$ cat config.mk
export PLATFORM = asap7
export DESIGN_NAME = udc_counter
export DESIGN_NICKNAME = d
export VERILOG_FILES = /design/src/rtl/udc_counter.sv
export SDC_FILE = /design/constraint.sdc
export NUM_CORES = 1
export LEC_CHECK = 0
export BUFFER_PORTS_ARGS = -buffer_cell BUFx2_ASAP7_75t_R
export CAP_MARGIN = 0
export CORE_MARGIN = 1
export CORE_UTILIZATION = 60
export CORNER = TC
export CTS_BUF_LIST = BUFx4_ASAP7_75t_R BUFx8_ASAP7_75t_R BUFx16f_ASAP7_75t_R
export CTS_CLUSTER_SIZE = 25
export DETAILED_ROUTE_END_ITERATION = 10
export GPL_ROUTABILITY_DRIVEN = 0
export GPL_TIMING_DRIVEN = 0
export PLACE_DENSITY = 0.83
export SETUP_SLACK_MARGIN = 30.0
export SLEW_MARGIN = 20
export SYNTH_ARGS = -nofsm -noshare
export SYNTH_HDL_FRONTEND = slang
export SYNTH_SLANG_ARGS = --single-unit
$ cat constraint.sdc
# times in ps, capacitances in fF
create_clock -name udc_clk -period 416 [get_ports udc_clk]
set_clock_uncertainty 5 [all_clocks]
set_input_delay 62.4 -clock udc_clk [delete_from_list [all_inputs] [get_ports udc_clk]]
set_output_delay 62.4 -clock udc_clk [all_outputs]
set_load 1 [all_outputs]
$ cat src/rtl/udc_counter.sv
`default_nettype none
//============================================================================
// Module   : udc_counter
// Purpose  : Parametrised up/down modulo counter with a built-in clock
//            prescaler. A 27-bit prescaler turns the board clock into a
//            one-cycle step event every CLK_DIVISION enabled cycles. Each step
//            moves the count one place up or down within 0..MODULUS-1.
//            Synchronous clear and load have priority over stepping. The
//            tick and terminal-count pulses allow digits to be cascaded.
//            Everything runs on udc_clk; no clock is ever derived.
// Ports    : udc_clk       in   1      system clock, rising edge
//            udc_rst_n     in   1      asynchronous reset, active-low
//            udc_en        in   1      count enable (gates prescaler + step)
//            udc_clr       in   1      synchronous clear (highest priority)
//            udc_dir       in   1      1 = up, 0 = down (sampled at step)
//            udc_load      in   1      synchronous load strobe
//            udc_load_val  in   WIDTH  load value (clamped to MODULUS-1)
//            udc_out       out  WIDTH  current count (registered)
//            udc_tick      out  1      pulse: count stepped this cycle
//            udc_tc        out  1      pulse: count wrapped / hit a boundary
// Config   : UDC_SATURATE_EN - when defined the count holds at its boundaries
//            instead of wrapping. udc_tc still pulses on each such step.
// Revision : 1.0 - initial release
//============================================================================
module udc_counter #(
    parameter int          WIDTH        = 4,
    parameter int          MODULUS      = 10,
    parameter logic [26:0] CLK_DIVISION = 27'd100000000
) (
    input  logic             udc_clk,
    input  logic             udc_rst_n,
    input  logic             udc_en,
    input  logic             udc_clr,
    input  logic             udc_dir,
    input  logic             udc_load,
    input  logic [WIDTH-1:0] udc_load_val,
    output logic [WIDTH-1:0] udc_out,
    output logic             udc_tick,
    output logic             udc_tc
);

    // The range comparisons use WIDTH+1 bits. MODULUS may equal 2**WIDTH,
    // and that value does not fit in WIDTH bits.
    localparam logic [WIDTH:0]   c_MOD      = (WIDTH+1)'(MODULUS);
    localparam logic [WIDTH-1:0] c_MAX      = WIDTH'(MODULUS - 1);
    localparam logic [26:0]      c_DIV_LAST = CLK_DIVISION - 27'd1;

    logic [26:0]      div_cnt_q, div_cnt_d;
    logic [WIDTH-1:0] out_q,     out_d;
    logic             tick_q,    tick_d;
    logic             tc_q,      tc_d;

    logic             step_evt;
    logic             load_over;
    logic             out_range;
    logic             at_max;
    logic             at_zero;

    assign step_evt  = udc_en && (div_cnt_q == c_DIV_LAST);
    assign load_over = {1'b0, udc_load_val} >= c_MOD;
    assign out_range = {1'b0, out_q} >= c_MOD;
    assign at_max    = (out_q == c_MAX);
    assign at_zero   = (out_q == '0);

    always_comb begin
        div_cnt_d = div_cnt_q;
        out_d     = out_q;
        tick_d    = 1'b0;
        tc_d      = 1'b0;

        if (udc_clr) begin
            div_cnt_d = '0;
            out_d     = '0;
        end else if (udc_load) begin
            div_cnt_d = '0;
            out_d     = load_over ? c_MAX : udc_load_val;
        end else if (udc_en) begin
            div_cnt_d = step_evt ? 27'd0 : div_cnt_q + 27'd1;
            if (step_evt) begin
                tick_d = 1'b1;
                if (udc_dir) begin
                    // An out-of-range count cannot be reached. If it occurs,
                    // the next up-step returns the count to 0 and udc_tc stays low.
                    if (out_range) begin
                        out_d = '0;
                    end else if (at_max) begin
                        tc_d = 1'b1;
`ifdef UDC_SATURATE_EN
                        out_d = c_MAX;
`else
                        out_d = '0;
`endif
                    end else begin
                        out_d = out_q + WIDTH'(1);
                    end
                end else begin
                    if (out_range) begin
                        out_d = c_MAX;
                    end else if (at_zero) begin
                        tc_d = 1'b1;
`ifdef UDC_SATURATE_EN
                        out_d = '0;
`else
                        out_d = c_MAX;
`endif
                    end else begin
                        out_d = out_q - WIDTH'(1);
                    end
                end
            end
        end
    end

    always_ff @(posedge udc_clk or negedge udc_rst_n) begin
        if (!udc_rst_n) begin
            div_cnt_q <= '0;
            out_q     <= '0;
            tick_q    <= 1'b0;
            tc_q      <= 1'b0;
        end else begin
            div_cnt_q <= div_cnt_d;
            out_q     <= out_d;
            tick_q    <= tick_d;
            tc_q      <= tc_d;
        end
    end

    assign udc_out  = out_q;
    assign udc_tick = tick_q;
    assign udc_tc   = tc_q;

endmodule
`default_nettype wire

$ cat asap7_excerpts/config.mk
# Excerpt of asap7/config.mk
# The design's config.mk overrides what is set with ?=.
export DONT_USE_CELLS          = *x1p*_ASAP7* *xp*_ASAP7*
export DONT_USE_CELLS          += SDF* ICG*
export IO_PLACER_H             ?= M4
export IO_PLACER_V             ?= M5
export MIN_ROUTING_LAYER       ?= M2
export MIN_CLK_ROUTING_LAYER   ?= M4
export MAX_ROUTING_LAYER       ?= M7
$ cat asap7_excerpts/tech.lef
# Excerpt of asap7/lef/asap7_tech_1x_201209.lef
LAYER M1
  TYPE ROUTING ;
  DIRECTION VERTICAL ;
  PITCH 0.036 ;
  WIDTH 0.018 ;
END M1
LAYER M2
  TYPE ROUTING ;
  DIRECTION HORIZONTAL ;
  WIDTH 0.018 ;
  PITCH 0.045 0.036 ;
END M2
LAYER M3
  TYPE ROUTING ;
  DIRECTION VERTICAL ;
  PITCH 0.036 ;
  WIDTH 0.018 ;
END M3
LAYER M4
  TYPE ROUTING ;
  DIRECTION HORIZONTAL ;
  PITCH 0.048 ;
  WIDTH 0.024 ;
END M4
LAYER M5
  TYPE ROUTING ;
  DIRECTION VERTICAL ;
  PITCH 0.048 ;
  WIDTH 0.024 ;
END M5
LAYER M6
  TYPE ROUTING ;
  DIRECTION HORIZONTAL ;
  PITCH 0.064 ;
  WIDTH 0.032 ;
END M6
LAYER M7
  TYPE ROUTING ;
  DIRECTION VERTICAL ;
  PITCH 0.064 ;
  WIDTH 0.032 ;
  TYPE ROUTING ;
  DIRECTION VERTICAL ;
END M7
# Excerpt of asap7/lef/asap7sc7p5t_28_R_1x_220121a.lef
SITE asap7sc7p5t
  CLASS CORE ;
  SIZE 0.054 BY 0.270 ;
END asap7sc7p5t
$ cat asap7_excerpts/setRC.tcl
# Excerpt of asap7/setRC.tcl
# Resistance in kohm and capacitance in fF, per um of wire. Final timing uses extracted values instead.
set_layer_rc -layer M2 -resistance 4.62311E-02 -capacitance 1.84542E-01
set_layer_rc -layer M3 -resistance 3.63251E-02 -capacitance 1.53955E-01
set_layer_rc -layer M4 -resistance 2.03083E-02 -capacitance 1.89434E-01
set_layer_rc -layer M5 -resistance 1.93005E-02 -capacitance 1.71593E-01
set_layer_rc -layer M6 -resistance 1.18619E-02 -capacitance 1.76146E-01
set_layer_rc -layer M7 -resistance 1.25311E-02 -capacitance 1.47030E-01
set_wire_rc -signal -resistance 3.23151E-02 -capacitance 1.73323E-01
set_wire_rc -clock -resistance 5.13971E-02 -capacitance 1.44549E-01
$ cat asap7_excerpts/cells.lib
/* An excerpt, not the whole library; the values are those that the flow read. It holds, for a
   selection of cell families, the type with the most total area after synthesis of the first run.
   Some cells of the worst setup path after synthesis of the first run are included. Some of that
   path's arcs have their delay table, in full. Of an arc's conditions, only those that set its
   delay on the path are kept. Units and nominal conditions, the same in each file, are given once.
   Other cells, attributes and tables are omitted. */
/* asap7/lib/NLDM/asap7sc7p5t_SEQ_RVT_TT_nldm_220123.lib */
library (asap7sc7p5t_SEQ_RVT_TT_nldm_220123) {
  delay_model : table_lookup;
  capacitive_load_unit (1,ff);
  leakage_power_unit : "1pW";
  time_unit : "1ps";
  voltage_unit : "1V";
  nom_temperature : 25;
  nom_voltage : 0.7;
  operating_conditions (PVT_0P7V_25C) {
    process : 1;
    temperature : 25;
    voltage : 0.7;
  }
  cell (DFFASRHQNx1_ASAP7_75t_R) {
    area : 0.37908;
    leakage_power () {
      value : 288.555;
    }
    pin (QN) {
      direction : output;
      function : "IQN";
      max_capacitance : 46.08;
    }
    pin (CLK) {
      direction : input;
      capacitance : 0.462899;
      rise_capacitance : 0.462899;
      fall_capacitance : 0.461096;
    }
    pin (D) {
      direction : input;
      capacitance : 0.561679;
      rise_capacitance : 0.561679;
      fall_capacitance : 0.558755;
    }
    pin (RESETN) {
      direction : input;
      capacitance : 0.73979;
      rise_capacitance : 0.73979;
      fall_capacitance : 0.737324;
    }
    pin (SETN) {
      direction : input;
      capacitance : 1.07945;
      rise_capacitance : 1.07724;
      fall_capacitance : 1.07945;
    }
    ff (IQN,IQNN) {
      clear : "!SETN";
      clocked_on : "CLK";
      next_state : "!D";
      preset : "!RESETN";
    }
  }
}
/* asap7/lib/NLDM/asap7sc7p5t_SIMPLE_RVT_TT_nldm_211120.lib.gz */
library (asap7sc7p5t_SIMPLE_RVT_TT_nldm_211120) {
  lu_table_template (delay_template_7x7_x1) {
    variable_1 : input_net_transition;
    variable_2 : total_output_net_capacitance;
  }
  cell (AND2x4_ASAP7_75t_R) {
    area : 0.1458;
    leakage_power () {
      value : 299.573;
    }
    pin (Y) {
      direction : output;
      function : "(A * B)";
      max_capacitance : 184.32;
    }
    pin (A) {
      direction : input;
      capacitance : 1.02282;
      rise_capacitance : 1.02282;
      fall_capacitance : 1.00014;
    }
    pin (B) {
      direction : input;
      capacitance : 0.986417;
      rise_capacitance : 0.98545;
      fall_capacitance : 0.986417;
    }
  }
  cell (OR5x1_ASAP7_75t_R) {
    area : 0.11664;
    pin (Y) {
      direction : output;
      function : "(A) + (B) + (C) + (D) + (E)";
      max_capacitance : 46.08;
      timing () {
        related_pin : "E";
        timing_sense : positive_unate;
        timing_type : combinational;
        cell_fall (delay_template_7x7_x1) {
          index_1 ("5, 10, 20, 40, 80, 160, 320");
          index_2 ("0.72, 1.44, 2.88, 5.76, 11.52, 23.04, 46.08");
          values ( \
            "45.4282, 49.9858, 57.2298, 69.0952, 89.6148, 127.793, 202.651", \
            "46.5301, 51.051, 58.3369, 70.1981, 90.7104, 128.885, 203.747", \
            "48.4148, 52.9409, 60.2208, 72.0801, 92.6114, 130.787, 205.631", \
            "51.6454, 56.1852, 63.4548, 75.3126, 95.836, 134.026, 208.878", \
            "56.4926, 61.1164, 68.4875, 80.4544, 101.062, 139.182, 214.048", \
            "62.7173, 67.5539, 75.1443, 87.3886, 108.389, 146.953, 221.826", \
            "71.0968, 76.2651, 84.3625, 97.1768, 118.579, 157.382, 232.573" \
          );
        }
      }
    }
    pin (A) {
      direction : input;
      capacitance : 0.516661;
      rise_capacitance : 0.516661;
      fall_capacitance : 0.515297;
    }
    pin (B) {
      direction : input;
      capacitance : 0.469667;
      rise_capacitance : 0.458156;
      fall_capacitance : 0.469667;
    }
    pin (C) {
      direction : input;
      capacitance : 0.468006;
      rise_capacitance : 0.456165;
      fall_capacitance : 0.468006;
    }
    pin (D) {
      direction : input;
      capacitance : 0.468636;
      rise_capacitance : 0.457041;
      fall_capacitance : 0.468636;
    }
    pin (E) {
      direction : input;
      capacitance : 0.505944;
      rise_capacitance : 0.493509;
      fall_capacitance : 0.505944;
    }
  }
  cell (XOR2x2_ASAP7_75t_R) {
    area : 0.16038;
    leakage_power () {
      value : 239.295;
    }
    pin (Y) {
      direction : output;
      function : "(A * !B) + (!A * B)";
      max_capacitance : 92.16;
      timing () {
        related_pin : "B";
        timing_sense : negative_unate;
        timing_type : combinational;
        when : "A";
        cell_rise (delay_template_7x7_x1) {
          index_1 ("5, 10, 20, 40, 80, 160, 320");
          index_2 ("1.44, 2.88, 5.76, 11.52, 23.04, 46.08, 92.16");
          values ( \
            "32.5345, 36.3248, 42.84, 54.7157, 77.7193, 123.356, 214.509", \
            "34.2749, 38.0655, 44.5554, 56.4433, 79.4343, 125.095, 216.234", \
            "37.7394, 41.5295, 48.0387, 59.902, 82.9035, 128.555, 219.702", \
            "43.6157, 47.4716, 53.9766, 65.8144, 88.7999, 134.452, 225.6", \
            "52.0016, 55.7896, 62.2897, 74.1808, 97.1982, 142.854, 233.986", \
            "63.9462, 67.7605, 74.2719, 86.1931, 109.219, 154.952, 246.014", \
            "81.2097, 85.0174, 91.5746, 103.507, 126.559, 172.199, 263.328" \
          );
        }
      }
    }
    pin (A) {
      direction : input;
      capacitance : 0.920837;
      rise_capacitance : 0.839147;
      fall_capacitance : 0.920837;
    }
    pin (B) {
      direction : input;
      capacitance : 0.972031;
      rise_capacitance : 0.972031;
      fall_capacitance : 0.964337;
    }
  }
}
# Use of the excerpt's cells after synthesis of the first run
[synth_cells_by_type] cell_type="DFFASRHQNx1" n=33 total_area_um2=12.510
[synth_cells_by_type] cell_type="XOR2x2" n=15 total_area_um2=2.406
[synth_cells_by_type] cell_type="AND2x4" n=14 total_area_um2=2.041
[synth_cells_by_type] cell_type="OR5x1" n=11 total_area_um2=1.283
[synth_cells_by_type] cell_type="other types (24)" n=140 total_area_um2=13.064
[synth_cells_by_type] cell_type="all cells" n=213 total_area_um2=31.303

# Cell delays on the worst setup path before layout of the first run
# OpenSTA, ideal clock, no wires.
[synth_launch] path_type="in2reg" port_arrival_ps=62.4
[synth_arcs] cell_type="BUFx2" pins="A->Y" edge_in_out="rise->rise" input_slew_ps=0.0 output_load_fF=7.32 cell_delay_ps=27.9
[synth_arcs] cell_type="NOR3x1" pins="B->Y" edge_in_out="rise->fall" input_slew_ps=35.6 output_load_fF=6.65 cell_delay_ps=41.0
[synth_arcs] cell_type="OR4x1" pins="C->Y" edge_in_out="fall->fall" input_slew_ps=55.0 output_load_fF=4.51 cell_delay_ps=62.3
[synth_arcs] cell_type="OR5x1" pins="E->Y" edge_in_out="fall->fall" input_slew_ps=39.6 output_load_fF=0.96 cell_delay_ps=53.1
[synth_arcs] cell_type="XOR2x2" pins="B->Y" edge_in_out="fall->rise" input_slew_ps=18.1 output_load_fF=0.99 cell_delay_ps=35.9
[synth_arcs] cell_type="AND2x4" pins="B->Y" edge_in_out="rise->rise" input_slew_ps=11.1 output_load_fF=0.56 cell_delay_ps=17.6
[synth_capture] arrival_ps=300.1 required_ps=392.5 setup_slack_ps=92.4

==> results of run 1 <==
-- critical path, stage by stage, from the launching register on --
cell         delay [ps]
DFFASRHQNx1          74
OR5x1                52
BUFx3                27
OR4x1                55
OR5x1                56
XOR2x2               37
AND2x4               18
-- cells in the mapped netlist (3+ instances only) --
cell / number
AND4x1: 3
XOR2x2: 15
AO21x1: 8
OR5x1: 11
OAI21x1: 9
DFFASRHQNx1: 33
AND2x4: 14
INVx1: 16
BUFx2: 9
OA211x2: 3
AND3x1: 11
AND3x2: 7
OR4x1: 14
OR2x2: 7
OR3x1: 22
NAND2x1: 11
XNOR2x2: 4
-- area by class of cell --
cell class	instances	share of cell area
multi-input cells	150	0.464
clock inverters	1	0.00162
inverters	16	0.0194
repair buffers	13	0.0263
well taps	52	0.0420
flip-flops and latches	33	0.347
tie cells	33	0.0400
clock buffers	7	0.0238
plain buffers	13	0.0360
-- metrics by stage --
step                      hold slack (ps)   util  area, um2
after floorplan                      36.2      -       32.7
after global placement               70.5  0.698       35.2
after detailed placement             70.2  0.698       35.2
after CTS                            26.6  0.716       36.1
after global routing                 27.5  0.716       36.1
final                                23.9  0.716       36.1
-- how the worst min path moves through the flow --
stage                        from            end  slack, ps
floorplan               udc_rst_n   div_cnt_q[0]         36
global placement    div_cnt_q[15]  div_cnt_q[15]         71
detailed placement  div_cnt_q[15]  div_cnt_q[15]         70
CTS                     udc_rst_n  div_cnt_q[16]         27
global route            udc_rst_n   div_cnt_q[9]         27
finish                  udc_rst_n   div_cnt_q[9]         24
-- metal layers --
metal	vias to the layer above	wire length [um]	global-route usage
M5	0	9	0.0194
M3	159	254	0.141
M7	-	0	0
M1	825	-	-
M4	12	62	0.0314
M2	1205	193	0.183
M6	0	0	0
-- sequential cells by signal (all words and copies together) (netlist names) --
| name | count |
|---|---|
| udc_tc | 1 |
| udc_tick | 1 |
| udc_out | 4 |
| div_cnt_q | 27 |
-- cell families after synthesis --
logic type,count (synthesis)
flip-flops,33
other,1
buffers and inverters,29
XOR/XNOR,19
AO/OA/AOI/OAI,25
AND/OR/NAND/NOR,106
-- report_power, final --
part           switching [W]   total, W  internal (W)
sequential       0.000000721  0.0000548     0.0000541
combinational      0.0000178  0.0000304     0.0000126
clock              0.0000318  0.0000701     0.0000383
total              0.0000503   0.000155      0.000105
==> reports/summary.json, run 1 <==
{
  "outcome": "completed",
  "post_layout_nonfiller_instances": 318,
  "fin_setup_tns_ps": 0,
  "period_share": 0.817,
  "regToRegSetupSlack_ps": 76,
  "drtAntennaViolNets": 0,
  "power_w": 0.000155,
  "cts_tree": "built",
  "cts.repair_timing.setup_buffer_count": 0,
  "synthCells": 213,
  "cts.reportedPaths.clkPinSlew_ps": 20,
  "startpoint_type": "flop",
  "final_layout_size_suffix_gt1_frac": 0.327,
  "cell_taking_the_most_area_after_synthesis": "DFFASRHQNx1",
  "clock_sink_count": 33,
  "fmax_mhz": 2940,
  "final_cell_mix": "DFFASRHQNx1, TIEHIx1, BUFx2, OR3x1, INVx1",
  "fillerInstances": 271,
  "multi_input_area_um2": 16.8,
  "per_cell_routed_wire_length_um": 1.64,
  "setup_ws_ps": 76.1,
  "detail_route.vias_per_cell": 6.92,
  "ios": 16,
  "setup_viol": 0,
  "worst-endpoint-arrival_ps": 374,
  "synth-compound-area-share": 0.0866,
  "power-per-cell-area_nw_per_um2": 4300,
  "core_region_area_um2": 50.4,
  "synthToLayoutAreaGrowth_pct": 15.3,
  "synth.top_cells.by_area": "DFFASRHQNx1, XOR2x2, AND2x4, OR3x1, OR4x1",
  "finalHoldViolations": 0,
  "antenna_cells_inserted": 0,
  "yosys_warnings": 1,
  "io_buffer_count": 13,
  "dominant_combinational_cell_family_by_area_after_synthesis": "simple AND/OR/NAND/NOR gates",
  "startpoint_of_the_worst_register_to_register_path": "div_cnt_q[0]",
  "final_net_count": 275,
  "cell_area_synth_um2": 31.3,
  "syn_area_per_cell_um2": 0.147,
  "place.detailed.hpwl_um": 384,
  "first_global_vias": 1966,
  "fp.dieArea_um2": 85.1,
  "rr_endpoint": "div_cnt_q[24]",
  "vias": 2201,
  "post_cts_resize_count": 0,
  "sequential_share_of_the_synthesized_area": 0.400,
  "max_slew.worst_pin.slew_ps": 139,
  "post_synth_fa_ha_maj_area_fraction": 0,
  "worst_relative_slew_slack": 0.565,
  "ff_latch_area_um2": 12.5,
  "grt_max_degree": 34,
  "initialDrtViolationCount": 28,
  "clk_root_buffer_cell": "BUFx4",
  "cts-hold-fix-buffers": 0,
  "power.ir.vdd_worst_uv": 1580,
  "crit_path_start": "div_cnt_q[0]",
  "maxCapViolCount": 0,
  "yosys.area_share.simple": 0.351,
  "wirelength_um": 520,
  "hold_path.class": "input pin to asynchronous set/reset pin",
  "dpl_worst_slack_ps": 73.9,
  "rsz0062_at_grt": "false",
  "ys.flop_type": "DFFASRHQNx1",
  "clock_latency_ps": 55,
  "tritoncts.num_buffers": 5,
  "floorplan.die.height_um": 9.22,
  "worst-setup-path-type": "flop to flop",
  "chipWidth_um": 9.22,
  "synth_top_cell_area_share": 0.400,
  "clk_path_buf_depth": 2,
  "timing.final.max_slew_violations": 0,
  "global_route_wire_length_before_repair_um": 855,
  "cts_htree_levels": 2,
  "post-place-cells": 310,
  "track_usage": 0.0763,
  "num_rows": 26,
  "dr.pass1.iters": 2,
  "period_needed_ps": 340,
  "critical_path_peak_fanout": 8,
  "drc_errors": 0,
  "ys_seq_elements": 33,
  "end_of_the_critical_path": "div_cnt_q[24]",
  "worst-r2r-cell-count": 6,
  "initial_utilization": 0.621,
  "synth-xor-area-share": 0.0973,
  "endpoint_kind": "flop",
  "power.leakage_nw": 27.6,
  "worst_ep_required_time_ps": 450,
  "grt_remaining_overflow": 0,
  "synth_async_sr_flop_share": 1.00,
  "netlist-cell-type-count": 28
}
(Power assumes the default switching activity.)
==> inputs of run 2 (changes only) <==
- CORE_UTILIZATION: 60 -> 55
- PLACE_DENSITY: 0.83 -> 0.8
- clock period: 416 -> 300 ps (I/O delays scaled with it)
==> run 2 against run 1 <==
  * Sequential power increased by 38%
  * Global-route usage increased by 0.19 points
  * The run now ends with setup timing unresolved
  * Cell area increased by 2.7%
  * Combinational power increased by 42%
  * Critical path depth increased by 2
  * Non-clock buffer count increased by 11
  * Cell count increased by 3.8%
  * Wire length increased by 4.2%
  * Sequential share of layout area decreased by 0.90 points
  * Critical path type unchanged
==> reports/summary.json, run 2 (same netlist as run 1, synthesis figures left out) <==
{
  "outcome": {"value": "complete, but fails checks", "change": "was completed"},
  "failed_checks": "setup timing",
  "top_register": {"value": "div_cnt_q", "change": "unchanged"},
  "fmax": {"value": 3110, "unit": "MHz", "change": "was 2940 MHz"},
  "maxCapViolCount": {"value": 0, "change": "unchanged"},
  "grt_max_degree": {"value": 34, "change": "unchanged"},
  "max_slew.worst_pin.slew": {"value": 138, "unit": "ps", "change": "was 139 ps"},
  "dpl_worst_slack": {"value": -31.1, "unit": "ps", "change": "was 73.9 ps"},
  "num_rows": {"value": 27, "change": "was 26"},
  "core_region_area": {"value": 54.7, "unit": "um2", "change": "was 50.4 um2"},
  "ios": {"value": 16, "change": "unchanged"},
  "clk_path_buf_depth": {"value": 2, "change": "unchanged"},
  "power.ir.vdd_worst": {"value": 1580, "unit": "uV", "change": "about the same"},
  "cts_tree": {"value": "built", "change": "unchanged"},
  "chipWidth": {"value": 9.54, "unit": "um", "change": "was 9.22 um"},
  "detail_route.vias_per_cell": {"value": 6.82, "change": "was 6.92"},
  "worst_ep_required_time": {"value": 346, "unit": "ps", "change": "was 450 ps"},
  "hold_path.class": {"value": "input pin to asynchronous set/reset pin", "change": "unchanged"},
  "fillerInstances": {"value": 308, "change": "was 271"},
  "timing.critical_path.cells": {"value": "OR5x1, BUFx3, OR4x1, OR4x1, BUFx6f, AND2x4, BUFx6f, AND2x4", "change": "was OR5x1, BUFx3, OR4x1, OR5x1, XOR2x2, AND2x4"},
  "tritoncts.num_buffers": {"value": 5, "change": "unchanged"},
  "worst-endpoint-arrival": {"value": 368, "unit": "ps", "change": "was 374 ps"},
  "period_share": {"value": 1.07, "change": "was 0.817"},
  "routed-wl-m4": {"value": 59, "unit": "um", "change": "was 62 um"},
  "final_layout_size_suffix_gt1_frac": {"value": 0.359, "change": "was 0.327"},
  "largest_reg_flops": {"value": 27, "change": "unchanged"},
  "clock_sink_count": {"value": 33, "change": "unchanged"},
  "antenna_cells_inserted": {"value": 0, "change": "unchanged"},
  "worst-setup-path-type": {"value": "flop to flop", "change": "unchanged"},
  "io_buffer_count": {"value": 13, "change": "unchanged"},
  "m3WireLength": {"value": 263, "unit": "um", "change": "was 254 um"},
  "post-route-util": {"value": 0.677, "change": "was 0.716"},
  "rsz0062_at_grt": {"value": "true", "change": "was false"},
  "vias": {"value": 2250, "change": "was 2201"},
  "post_layout_nonfiller_instances": {"value": 330, "change": "was 318"},
  "setup_ws": {"value": -21.9, "unit": "ps", "change": "was 76.1 ps"},
  "period_needed": {"value": 322, "unit": "ps", "change": "was 340 ps"},
  "worstPathBufferInverterCount": {"value": 3, "change": "was 1"},
  "worst_relative_slew_slack": {"value": 0.569, "change": "was 0.565"},
  "timing.final.max_slew_violations": {"value": 0, "change": "unchanged"},
  "cts_htree_levels": {"value": 2, "change": "unchanged"},
  "post-place-cells": {"value": 312, "change": "was 310"},
  "cts.reportedPaths.clkPinSlew": {"value": 20, "unit": "ps", "change": "about the same"},
  "critPathSlowestCell": {"value": "DFFASRHQNx1", "change": "unchanged"},
  "synthToLayoutAreaGrowth": {"value": 18.4, "unit": "%", "change": "was 15.3%"},
  "crit_family": {"value": "simple AND/OR/NAND/NOR gates", "change": "unchanged"},
  "place.detailed.hpwl": {"value": 391, "unit": "um", "change": "was 384 um"},
  "global_route_wire_length_before_repair": {"value": 900, "unit": "um", "change": "was 855 um"},
  "dr.pass1.iters": {"value": 4, "change": "was 2"},
  "power-per-cell-area": {"value": 5620, "unit": "nW/um2", "change": "was 4300 nW/um2"},
  "hold_ws": {"value": 6.86, "unit": "ps", "change": "was 23.9 ps"},
  "ff_latch_area": {"value": 12.5, "unit": "um2", "change": "unchanged"},
  "wirelength_m2": {"value": 201, "unit": "um", "change": "was 193 um"},
  "initialDrtViolationCount": {"value": 58, "change": "was 28"},
  "final_net_count": {"value": 286, "change": "was 275"},
  "drtAntennaViolNets": {"value": 0, "change": "unchanged"},
  "per_cell_routed_wire_length": {"value": 1.64, "unit": "um", "change": "about the same"},
  "endpoint_kind": {"value": "flop", "change": "unchanged"},
  "grt_remaining_overflow": {"value": 0, "change": "unchanged"},
  "slowest_delay": {"value": 65, "unit": "ps", "change": "was 74 ps"},
  "drc_errors": {"value": 0, "change": "unchanged"},
  "fp.dieArea": {"value": 91.1, "unit": "um2", "change": "was 85.1 um2"},
  "first_global_vias": {"value": 2015, "change": "was 1966"},
  "initial_utilization": {"value": 0.572, "change": "was 0.621"},
  "startpoint_type": {"value": "flop", "change": "unchanged"},
  "track_usage": {"value": 0.0782, "change": "was 0.0763"},
  "clk_root_buffer_cell": {"value": "BUFx4", "change": "unchanged"},
  "setup_viol": {"value": 26, "change": "was 0"},
  "clock_latency": {"value": 55, "unit": "ps", "change": "about the same"},
  "critical_path_peak_fanout": {"value": 10, "change": "was 8"},
  "floorplan.die.height": {"value": 9.54, "unit": "um", "change": "was 9.22 um"},
  "multi_input_area": {"value": 16.8, "unit": "um2", "change": "about the same"},
  "wirelength": {"value": 542, "unit": "um", "change": "was 520 um"},
  "final_cell_mix": {"value": "DFFASRHQNx1, TIEHIx1, BUFx2, OR3x1, INVx1", "change": "unchanged"},
  "power.leakage": {"value": 29.7, "unit": "nW", "change": "was 27.6 nW"},
  "fin_setup_tns": {"value": -442, "unit": "ps", "change": "was 0 ps"},
  "finalHoldViolations": {"value": 0, "change": "unchanged"}
}
==> run 2: changes by cell type in the layout (fill, tap and decap cells not counted), sizes merged <==
cell  change
BUF      +11
INV       -1
==> run 2: cell type report <==
| cell class | count | share of cell area |
|---|---|---|
| Buffer | 13 | 0.0350 |
| Clock buffer | 7 | 0.0213 |
| Inverter | 16 | 0.0189 |
| Multi-Input combinational cell | 150 | 0.454 |
| Sequential cell | 33 | 0.338 |
| Tap cell | 54 | 0.0425 |
| Tie cell | 33 | 0.0390 |
| Timing Repair Buffer | 24 | 0.0516 |
==> run 2: where the power goes <==
part,switching (W),total [W],internal (W)
logic,0.0000251,0.0000432,0.0000181
clock network,0.0000420,0.0000891,0.0000471
registers,0.000000736,0.0000758,0.0000750
==> run 2: path summary, 6_finish.rpt <==
path | start | to | slack [ps] | cells after the start
max | div_cnt_q[2] | div_cnt_q[10] | -22 | 8
min | udc_rst_n | div_cnt_q[17] | 7 | 1
max reg2reg | div_cnt_q[2] | div_cnt_q[10] | -22 | 8
min reg2reg | div_cnt_q[15] | div_cnt_q[15] | 71 | 2
max in group asynchronous | udc_rst_n | udc_out[3] | 254 | 1
min in group udc_clk | udc_clr | udc_out[3] | 30 | 4
==> run 2: repair_timing <==
item                                    4_1_cts  5_1_grt
setup buffers                                 7        4
resized for setup                             1        0
endpoints found under the setup margin       32       32
pin swaps                                     1        0
gates cloned                                  0        0
hold buffers                                  0        0
==> run 2: routing by layer <==
layer | up-vias | share of wire | track usage
M6 | 0 | 0 | 0
M2 | 1238 | 0.37 | 0.182
M5 | 0 | 0.031 | 0.0274
M1 | 846 | - | -
M7 | - | 0 | 0
M4 | 17 | 0.11 | 0.0253
M3 | 149 | 0.49 | 0.149
==> run 2: worst register-to-register path, delay by kind of cell, from the launching register on <==
kind | cells | stage delay [ps]
buffers and inverters | 3 | 74
flip-flops | 1 | 65
AND/OR/NAND/NOR | 5 | 175
==> run 2: metrics by stage <==
step | power [W] | area [um2]
after floorplan | 0.000111 | 32.8
after detailed placement | 0.000121 | 35.3
after global placement | 0.000120 | 35.3
after global routing | 0.000214 | 37.0
after CTS | 0.000208 | 36.7
final | 0.000208 | 37.0
==> inputs of run 3 (changes only) <==
- CORE_UTILIZATION: 55 -> 56
- CTS_BUF_LIST: BUFx4_ASAP7_75t_R BUFx8_ASAP7_75t_R BUFx16f_ASAP7_75t_R -> BUFx8_ASAP7_75t_R
- PLACE_DENSITY: 0.8 -> 0.81
- RECOVER_POWER: not set -> 25
==> run 3 against run 2 <==
  * The flow still finishes with violations (setup timing)
  * Register-to-register slack hardly changed
  * Sequential share of layout area is 0.77 points lower
  * Wire length is 0.55% lower
  * Clock power is 35% higher
  * Sequential power is 0.5% higher
  * Worst setup slack better by 1.3 ps
  * Cell area is 2.3% higher
  * Maximum frequency is 0.41% higher
  * First-iteration DRC count is 34% higher
  * Highest routed layer unchanged
==> reports/summary.json, run 3 (same netlist as run 1, synthesis figures left out) <==
{
  "outcome": {"value": "complete, but fails checks", "change": "unchanged"},
  "failed_checks": {"value": "setup timing", "change": "unchanged"},
  "antenna_cells_inserted": {"value": 0, "change": "unchanged"},
  "first_global_vias": {"value": 2078, "change": "was 2015"},
  "cts_htree_levels": {"value": 2, "change": "unchanged"},
  "fillerInstances": {"value": 296, "change": "was 308"},
  "max_slew.worst_pin.slew": {"value": 141, "unit": "ps", "change": "was 138 ps"},
  "cts-hold-fix-buffers": {"value": 0, "change": "unchanged"},
  "worst_ep_required_time": {"value": 337, "unit": "ps", "change": "was 346 ps"},
  "routed-wl-m4": {"value": 48, "unit": "um", "change": "was 59 um"},
  "drtAntennaViolNets": {"value": 0, "change": "unchanged"},
  "worst-setup-path-type": {"value": "flop to flop", "change": "unchanged"},
  "track_usage": {"value": 0.0772, "change": "was 0.0782"},
  "startpoint_of_the_worst_register_to_register_path": {"value": "div_cnt_q[2]", "change": "unchanged"},
  "final_layout_size_suffix_gt1_frac": {"value": 0.368, "change": "was 0.359"},
  "power.leakage": {"value": 31.4, "unit": "nW", "change": "was 29.7 nW"},
  "hold_path.class": {"value": "input pin to asynchronous set/reset pin", "change": "unchanged"},
  "vias": {"value": 2280, "change": "was 2250"},
  "post-route-util": {"value": 0.703, "change": "was 0.677"},
  "dr.pass1.iters": {"value": 4, "change": "unchanged"},
  "ios": {"value": 16, "change": "unchanged"},
  "core_region_area": {"value": 53.9, "unit": "um2", "change": "was 54.7 um2"},
  "clock_sink_count": {"value": 33, "change": "unchanged"},
  "global_route_wire_length_before_repair": {"value": 901, "unit": "um", "change": "was 900 um"},
  "clock_latency": {"value": 47, "unit": "ps", "change": "was 55 ps"},
  "detail_route.vias_per_cell": {"value": 6.83, "change": "was 6.82"},
  "grt_max_degree": {"value": 34, "change": "unchanged"},
  "wirelength": {"value": 539, "unit": "um", "change": "was 542 um"},
  "largest_reg_flops": {"value": 27, "change": "unchanged"},
  "final_net_count": {"value": 289, "change": "was 286"},
  "rsz0062_at_grt": {"value": "true", "change": "unchanged"},
  "setup_ws": {"value": -20.6, "unit": "ps", "change": "was -21.9 ps"},
  "endpoint_kind": {"value": "flop", "change": "unchanged"},
  "worst-endpoint-arrival": {"value": 358, "unit": "ps", "change": "was 368 ps"},
  "maxCapViolCount": {"value": 0, "change": "unchanged"},
  "critical_path_peak_fanout": {"value": 10, "change": "unchanged"},
  "drc_errors": {"value": 0, "change": "unchanged"},
  "grt_remaining_overflow": {"value": 0, "change": "unchanged"},
  "clk_root_buffer_cell": {"value": "BUFx8", "change": "was BUFx4"},
  "timing.final.max_slew_violations": {"value": 0, "change": "unchanged"},
  "period_needed": {"value": 321, "unit": "ps", "change": "was 322 ps"},
  "power.ir.vdd_worst": {"value": 2750, "unit": "uV", "change": "was 1580 uV"},
  "initialDrtViolationCount": {"value": 78, "change": "was 58"},
  "finalHoldViolations": {"value": 0, "change": "unchanged"},
  "chipWidth": {"value": 9.48, "unit": "um", "change": "was 9.54 um"},
  "top_register": {"value": "div_cnt_q", "change": "unchanged"},
  "cts.reportedPaths.clkPinSlew": {"value": 16, "unit": "ps", "change": "was 20 ps"},
  "worst_relative_slew_slack": {"value": 0.560, "change": "was 0.569"},
  "fmax": {"value": 3120, "unit": "MHz", "change": "was 3110 MHz"},
  "period_share": {"value": 1.07, "change": "about the same"},
  "place.detailed.hpwl": {"value": 385, "unit": "um", "change": "was 391 um"},
  "power": {"value": 0.000240, "unit": "W", "change": "was 0.000208 W"},
  "wirelength_m2": {"value": 208, "unit": "um", "change": "was 201 um"},
  "initial_utilization": {"value": 0.580, "change": "was 0.572"},
  "per_cell_routed_wire_length": {"value": 1.61, "unit": "um", "change": "was 1.64 um"},
  "num_rows": {"value": 27, "change": "unchanged"},
  "tritoncts.num_buffers": {"value": 5, "change": "unchanged"},
  "setup_viol": {"value": 26, "change": "unchanged"},
  "crit_path_start": {"value": "div_cnt_q[2]", "change": "unchanged"},
  "power-per-cell-area": {"value": 6320, "unit": "nW/um2", "change": "was 5620 nW/um2"},
  "fp.dieArea": {"value": 89.8, "unit": "um2", "change": "was 91.1 um2"},
  "cts_tree": {"value": "built", "change": "unchanged"},
  "m3WireLength": {"value": 273, "unit": "um", "change": "was 263 um"},
  "clk_path_buf_depth": {"value": 2, "change": "unchanged"},
  "io_buffer_count": {"value": 13, "change": "unchanged"},
  "floorplan.die.height": {"value": 9.48, "unit": "um", "change": "was 9.54 um"},
  "startpoint_type": {"value": "flop", "change": "unchanged"},
  "synthToLayoutAreaGrowth": {"value": 21.1, "unit": "%", "change": "was 18.4%"},
  "final_cell_mix": {"value": "DFFASRHQNx1, TIEHIx1, BUFx2, OR3x1, INVx1", "change": "unchanged"}
}
## run 3: routing by layer
metal,GRT usage,part of all wire
M2,0.178,0.39
M3,0.159,0.51
M7,0,0
M4,0.0217,0.089
M5,0.0159,0.017
M6,0,0
## run 3: final timing paths
path	cells past startpoint	end	slack, ps
max	8	div_cnt_q[20]	-21
min	1	div_cnt_q[25]	16
max in group asynchronous	1	div_cnt_q[2]	245
max reg2reg	8	div_cnt_q[20]	-21
min in group udc_clk	4	udc_out[3]	38
min reg2reg	2	div_cnt_q[15]	70
## run 3: power by group
group	total, W	internal (W)	switching (W)
Sequential	0.0000762	0.0000755	0.000000741
Combinational	0.0000434	0.0000185	0.0000249
Clock	0.000120	0.0000707	0.0000494
## run 3: layout make-up
class	count	area [um2]	area share
timing repair buffer	27	2.23	0.0588
multi-input combinational	150	16.8	0.444
tap	54	1.57	0.0415
buffer	13	1.41	0.0373
inverter	16	0.700	0.0185
sequential	33	12.5	0.330
tie	33	1.44	0.0381
clock buffer	6	1.05	0.0277
clock inverter	2	0.160	0.00423
## run 3: metrics by stage
step / setup slack (ps) / cells / area [um2] / setup TNS, ps / hold WS (ps)
floorplan: -17.3 / 245 / 32.8 / -257 / 18.8
global placement: -29.5 / 312 / 35.3 / -577 / 68.9
detailed placement: -30.6 / 312 / 35.3 / -609 / 70.4
CTS: -19.2 / 329 / 37.5 / -404 / 18.8
global route: -25.8 / 334 / 37.9 / -551 / 19.0
finish: -20.6 / 334 / 37.9 / -420 / 15.5
## run 3: timing repair
action	4_1_cts	5_1_grt
setup endpoints to repair	32	32
setup buffers	9	5
gates resized for setup	2	0
pin swaps	2	4
gates cloned	0	0
## run 3: critical path, stage by stage, from the launching register on
cell	delay (ps)
DFFASRHQNx1	63
OR5x1	52
BUFx3	24
OR4x1	37
OR4x1	38
BUFx6f	25
AND2x4	26
BUFx12f	22
AND2x4	21
